[config.mk]
export PLATFORM = ihp-sg13g2
export DESIGN_NAME = rsa256_uart_bridge
export DESIGN_NICKNAME = d
export VERILOG_FILES = /design/src/rtl/rsa_bridge_pkg.sv /design/src/rtl/avm_byte_port.sv /design/src/rtl/rsa256_uart_bridge.sv
export SDC_FILE = /design/constraint.sdc
export NUM_CORES = 1
export LEC_CHECK = 0
export BUFFER_PORTS_ARGS = -buffer_cell sg13g2_buf_2
export CAP_MARGIN = 5
export CORE_UTILIZATION = 42
export CTS_CLUSTER_SIZE = 5
export DETAILED_ROUTE_END_ITERATION = 10
export HOLD_SLACK_MARGIN = 0.1
export PLACE_DENSITY_LB_ADDON = 0.05
export SYNTH_ARGS = -nofsm -noshare
export SYNTH_HDL_FRONTEND = slang
export SYNTH_SLANG_ARGS = --single-unit
[constraint.sdc]
create_clock -name i_clk -period 1.35 [get_ports i_clk]
set_clock_uncertainty 0.2 [all_clocks]
set_input_delay 0.135 -clock i_clk [delete_from_list [all_inputs] [get_ports i_clk]]
set_output_delay 0.135 -clock i_clk [all_outputs]
set_load 0.01 [all_outputs]
[src/rtl/rsa_bridge_pkg.sv]
// Shared constants and state encodings for the RSA-256 UART bridge.
package rsa_bridge_pkg;
  localparam logic [4:0] RX_ADDR    = 5'd0;
  localparam logic [4:0] TX_ADDR    = 5'd4;
  localparam logic [4:0] STAT_ADDR  = 5'd8;
  localparam int         RX_RDY_BIT = 7;
  localparam int         TX_RDY_BIT = 6;
  localparam int         IN_BYTES   = 32;
  localparam int         OUT_BYTES  = 31;

  typedef enum logic [2:0] {S_QRX, S_RX, S_START, S_WAIT, S_QTX, S_TX} state_e;
  typedef enum logic [1:0] {P_N, P_D, P_A} phase_e;
endpackage

[src/rtl/avm_byte_port.sv]
// Single-outstanding Avalon-MM byte port: launches a transfer when idle,
// holds it through waitrequest, pulses done on the completing edge.
module avm_byte_port
  import rsa_bridge_pkg::*;
(
  input  logic        i_clk,
  input  logic        i_rst_n,
  input  logic        i_rd_req,
  input  logic        i_wr_req,
  input  logic [4:0]  i_addr,
  input  logic [7:0]  i_wdata,
  output logic        o_done,
  output logic [7:0]  o_rdata,
  output logic [4:0]  avm_address,
  output logic        avm_read,
  output logic        avm_write,
  output logic [31:0] avm_writedata,
  input  logic [31:0] avm_readdata,
  input  logic        avm_waitrequest
);
  logic       read_q, read_d, write_q, write_d;
  logic [4:0] addr_q, addr_d;
  logic [7:0] wdata_q, wdata_d;
  logic       busy;
  logic       unused_rd_hi;

  assign busy         = read_q | write_q;
  assign o_done       = busy & ~avm_waitrequest;
  assign o_rdata      = avm_readdata[7:0];
  assign unused_rd_hi = ^avm_readdata[31:8];

  assign avm_address   = addr_q;
  assign avm_read      = read_q;
  assign avm_write     = write_q;
  assign avm_writedata = {24'b0, wdata_q};

  // Request drops for one cycle after each completion before the next launch.
  always_comb begin
    read_d  = read_q;
    write_d = write_q;
    addr_d  = addr_q;
    wdata_d = wdata_q;
    if (o_done) begin
      read_d  = 1'b0;
      write_d = 1'b0;
    end else if (!busy) begin
      read_d  = i_rd_req;
      write_d = i_wr_req & ~i_rd_req;
      addr_d  = i_addr;
      wdata_d = (i_wr_req & ~i_rd_req) ? i_wdata : 8'h00;
    end
  end

  // Reset state is the first status poll, so polling begins on release.
  always_ff @(posedge i_clk or negedge i_rst_n) begin
    if (!i_rst_n) begin
      read_q  <= 1'b1;
      write_q <= 1'b0;
      addr_q  <= STAT_ADDR;
      wdata_q <= 8'h00;
    end else begin
      read_q  <= read_d;
      write_q <= write_d;
      addr_q  <= addr_d;
      wdata_q <= wdata_d;
    end
  end
endmodule

[src/rtl/rsa256_uart_bridge.sv]
// Loads N, d and ciphertext blocks from a polled UART, runs the RSA core,
// and streams the low 31 plaintext bytes back out.
module rsa256_uart_bridge
  import rsa_bridge_pkg::*;
(
  input  logic         i_clk,
  input  logic         i_rst_n,
  output logic [4:0]   avm_address,
  output logic         avm_read,
  input  logic [31:0]  avm_readdata,
  output logic         avm_write,
  output logic [31:0]  avm_writedata,
  input  logic         avm_waitrequest,
  output logic         o_core_start,
  output logic [255:0] o_core_a,
  output logic [255:0] o_core_d,
  output logic [255:0] o_core_n,
  input  logic [255:0] i_core_result,
  input  logic         i_core_finished
);
  state_e         state_q, state_d;
  phase_e         phase_q, phase_d;
  logic [4:0]     cnt_q, cnt_d;
  logic [255:0]   n_q, n_d, d_q, d_d, a_q, a_d;
  logic [247:0]   out_q, out_d;
  logic           rd_req, wr_req, done;
  logic [4:0]     req_addr;
  logic [7:0]     rdata;
  logic           unused_res_hi;

  assign unused_res_hi = ^i_core_result[255:248];
  assign o_core_n = n_q;
  assign o_core_d = d_q;
  assign o_core_a = a_q;

  avm_byte_port u_port (
    .i_clk           (i_clk),
    .i_rst_n         (i_rst_n),
    .i_rd_req        (rd_req),
    .i_wr_req        (wr_req),
    .i_addr          (req_addr),
    .i_wdata         (out_q[247:240]),
    .o_done          (done),
    .o_rdata         (rdata),
    .avm_address     (avm_address),
    .avm_read        (avm_read),
    .avm_write       (avm_write),
    .avm_writedata   (avm_writedata),
    .avm_readdata    (avm_readdata),
    .avm_waitrequest (avm_waitrequest)
  );

  always_comb begin
    state_d      = state_q;
    phase_d      = phase_q;
    cnt_d        = cnt_q;
    n_d          = n_q;
    d_d          = d_q;
    a_d          = a_q;
    out_d        = out_q;
    rd_req       = 1'b0;
    wr_req       = 1'b0;
    req_addr     = STAT_ADDR;
    o_core_start = 1'b0;
    case (state_q)
      S_QRX: begin
        rd_req = 1'b1;
        if (done && rdata[RX_RDY_BIT]) state_d = S_RX;
      end
      S_RX: begin
        rd_req   = 1'b1;
        req_addr = RX_ADDR;
        if (done) begin
          case (phase_q)
            P_N:     n_d = {n_q[247:0], rdata};
            P_D:     d_d = {d_q[247:0], rdata};
            default: a_d = {a_q[247:0], rdata};
          endcase
          state_d = S_QRX;
          if (cnt_q == 5'(IN_BYTES - 1)) begin
            cnt_d = 5'd0;
            case (phase_q)
              P_N:     phase_d = P_D;
              P_D:     phase_d = P_A;
              default: state_d = S_START;
            endcase
          end else begin
            cnt_d = cnt_q + 5'd1;
          end
        end
      end
      S_START: begin
        o_core_start = 1'b1;
        state_d      = S_WAIT;
      end
      S_WAIT: begin
        if (i_core_finished) begin
          out_d   = i_core_result[247:0];
          cnt_d   = 5'd0;
          state_d = S_QTX;
        end
      end
      S_QTX: begin
        rd_req = 1'b1;
        if (done && rdata[TX_RDY_BIT]) state_d = S_TX;
      end
      S_TX: begin
        wr_req   = 1'b1;
        req_addr = TX_ADDR;
        if (done) begin
          out_d = {out_q[239:0], 8'h00};
          if (cnt_q == 5'(OUT_BYTES - 1)) begin
            cnt_d   = 5'd0;
            state_d = S_QRX;
          end else begin
            cnt_d   = cnt_q + 5'd1;
            state_d = S_QTX;
          end
        end
      end
      default: state_d = S_QRX;
    endcase
  end

  always_ff @(posedge i_clk or negedge i_rst_n) begin
    if (!i_rst_n) begin
      state_q <= S_QRX;
      phase_q <= P_N;
      cnt_q   <= 5'd0;
      n_q     <= '0;
      d_q     <= '0;
      a_q     <= '0;
      out_q   <= '0;
    end else begin
      state_q <= state_d;
      phase_q <= phase_d;
      cnt_q   <= cnt_d;
      n_q     <= n_d;
      d_q     <= d_d;
      a_q     <= a_d;
      out_q   <= out_d;
    end
  end
endmodule

==> impl_metrics.json <==
{
  "synth_top_cell_area_share": 0.649,
  "finalHoldViolCount": 1,
  "p_per_area_nw_per_um2": 868,
  "drc": 0,
  "grt_max_degree": 17,
  "cts_buffers": 257,
  "leakage_nw": 5410,
  "r2r_setup_slack_ns": -0.21,
  "dieArea_um2": 218000,
  "drv_slew": 0,
  "routedWlPerCell_um": 38.3,
  "setup_viol": 1032,
  "drv_fanout": 1,
  "ys_seq_area_frac": 0.649,
  "fillers": 7917,
  "clock_latency_ns": 0.43,
  "period_share": 1.15,
  "cts_hold_buf": 728,
  "avgSynthCellArea_um2": 25.0,
  "grt_overflow": 0,
  "slew-limit-headroom": 0.894,
  "synthFlopType": "dfrbpq_1",
  "globalplace.congestion": 0.596,
  "critPathArrivalTime_ns": 1.63,
  "syn_inst": 3135,
  "drt-total-wl_um": 217000,
  "track_usage": 0.123,
  "fmaxAchievable_mhz": 642,
  "grt_pass1_vias": 35736,
  "initial_utilization": 0.425,
  "num_tap_cells": 0,
  "synthToLayoutAreaGrowth_pct": 53.5,
  "core_um2": 184000,
  "ys_types": 27,
  "cts.sinks": 1038,
  "placed_area_um2": 92300,
  "stdcell_area_um2": 120000,
  "period_needed_ns": 1.56,
  "wl_metal2_um": 113000,
  "violations": "hold timing, fanout limit, setup timing",
  "setup_slack_ns": -0.208,
  "post-place-ws_ns": -0.405,
  "final_util": 0.653,
  "cap_violations": 0,
  "antenna_cells": 0,
  "path_clk_slew_ns": 0.03,
  "synthTopCellsByArea": "dfrbpq_1, mux2_1, o21ai_1",
  "synthMostInstantiatedCell": "dfrbpq_1",
  "dp_hpwl_um": 156000,
  "dr_wl_metal3_um": 96400,
  "io-pin-count": 1100,
  "ys_warn_count": 1,
  "clk_path_buf_depth": 4,
  "status": "finished, violations left",
  "min_path_type": "in -> reg",
  "die_w_um": 467,
  "start_kind": "register",
  "dr.pass1.iters": 4,
  "cp_data_required_time_ns": 1.42,
  "path_max_fanout": 8,
  "cts_root_buf": "buf_16",
  "antenna_found_initial": 0,
  "synth_common_cells": "dfrbpq_1, mux2_1, o21ai_1",
  "dr_wl_metal4_um": 7740,
  "drive_gt1_frac": 0.319,
  "antenna_left": 0,
  "drtIter0Drc": 2030,
  "htree_levels": 5,
  "rsz0062_at_grt": "yes",
  "yosys_register_bits": 1038,
  "setup.worst_path.class": "reg -> reg",
  "via_per_inst": 5.93,
  "portBuffers": 1040,
  "vias": 33598,
  "yosys.area.top_type": "dfrbpq_1",
  "irDropWorstVdd_uv": 15700,
  "tightest_slew_ns": 0.265,
  "hold_slack_ns": -0.0342,
  "setup_tns_ns": -133.77,
  "cts_tree": "built",
  "num_rows": 113,
  "syn-cell-area_um2": 78400,
  "die_y_um": 467,
  "endpoint_kind": "register",
  "grt_pass1_wl_um": 303000,
  "nets": 5941
}
[logic make-up (layout without fill, tap and decap cells)]
| group | after synthesis | after routing | share of synthesized area |
|---|---|---|---|
| DFF | 1038 | 1038 | 0.649 |
| muxes | 768 | 768 | 0.178 |
| and+or+nand+nor | 549 | 549 | 0.0577 |
| AOI/OAI and AO/OA | 523 | 523 | 0.0607 |
| buffers and inverters | 255 | 2764 | 0.0549 |
| other | 1 | 27 | 0.0000926 |
| xor gates and xnor gates | 1 | 1 | 0.000185 |
[stage by stage]
stage	instances	power, mW
final	5670	104
after global routing	5670	107
after CTS	5626	103
after detailed placement	4613	58.2
after global placement	4606	58.1
after floorplan	3161	53.8
[path summary, 6_finish.rpt]
kind / startpoint / endpoint / depth (start not counted)
worst max-delay path: state_q[0] / out_q[15] / 8
worst min-delay path: avm_waitrequest / phase_q[0] / 7
worst max register to register: state_q[0] / out_q[15] / 8
worst min register to register: out_q[119] / out_q[119] / 2
max in group asynchronous: i_rst_n / o_core_n[249] / 7
min in group asynchronous: i_rst_n / o_core_n[227] / 3
[sequential cells by signal, summed over array words and instances (netlist names)]
signal and cells:
state_q 3, o_core_d 256, o_core_n 256, u_port.avm_read 1, u_port.avm_address 2, u_port.wdata_q 8
phase_q 2, out_q 248, cnt_q 5, o_core_a 256, u_port.avm_write 1
[layout by cell type, fill, tap and decap left out]
cell,instances
a21o_1,2
a21oi_1,241
a21oi_2,4
a22oi_1,5
and2_1,244
buf_1,262
buf_16,376
buf_2,1164
buf_4,82
buf_8,137
dfrbpq_1,1035
dfrbpq_2,3
dlygate4sd3_1,728
inv_1,14
inv_2,1
mux2_1,768
nand2_1,232
nand2_2,34
nand2b_1,7
nand2b_2,1
nand3_1,13
nor2_1,4
nor2_2,2
nor2b_1,2
nor2b_2,4
nor3_1,1
nor4_1,3
nor4_2,2
o21ai_1,271
tielo,27
xor2_1,1
[final cells by class]
| type | instances | area, µm² | share of cell area |
|---|---|---|---|
| repair buffers | 2470 | 33400 | 0.277 |
| inverters | 14 | 76.2 | 0.000633 |
| clock buffers | 279 | 12400 | 0.103 |
| tie cells | 27 | 196 | 0.00163 |
| multi-input cells | 1841 | 23400 | 0.194 |
| flip-flops and latches | 1038 | 50900 | 0.423 |
| clock inverters | 1 | 7.26 | 0.0000603 |
[per-layer routing]
layer   track usage  vias to the layer above  share of wire
Metal1            -                    16802              -
Metal2        0.296                    15926           0.52
Metal3        0.199                      856           0.44
Metal4      0.00550                       14          0.036
Metal5            0                        -        0.00041
[worst max-delay path: stages, from the launching register on]
cell      delay [ns]
dfrbpq_1        0.17
buf_1           0.13
nor2b_2         0.12
nand2_1         0.05
buf_4           0.14
buf_2           0.13
buf_2           0.15
a21oi_1         0.12
o21ai_1         0.18
[repair_timing]
action	in CTS	in global routing
pin swaps	1	19
resized for setup	33	277
cloned	0	0
setup endpoints to repair	1022	1034
setup buffers	6	45
hold endpoints to repair	478	2
[power breakdown]
| group | total (mW) | internal, mW | switching, mW |
|---|---|---|---|
| sequential | 48.4 | 47.0 | 1.35 |
| combinational | 15.2 | 9.01 | 6.14 |
| clock | 40.9 | 29.3 | 11.6 |
(Power assumes the default switching activity.)
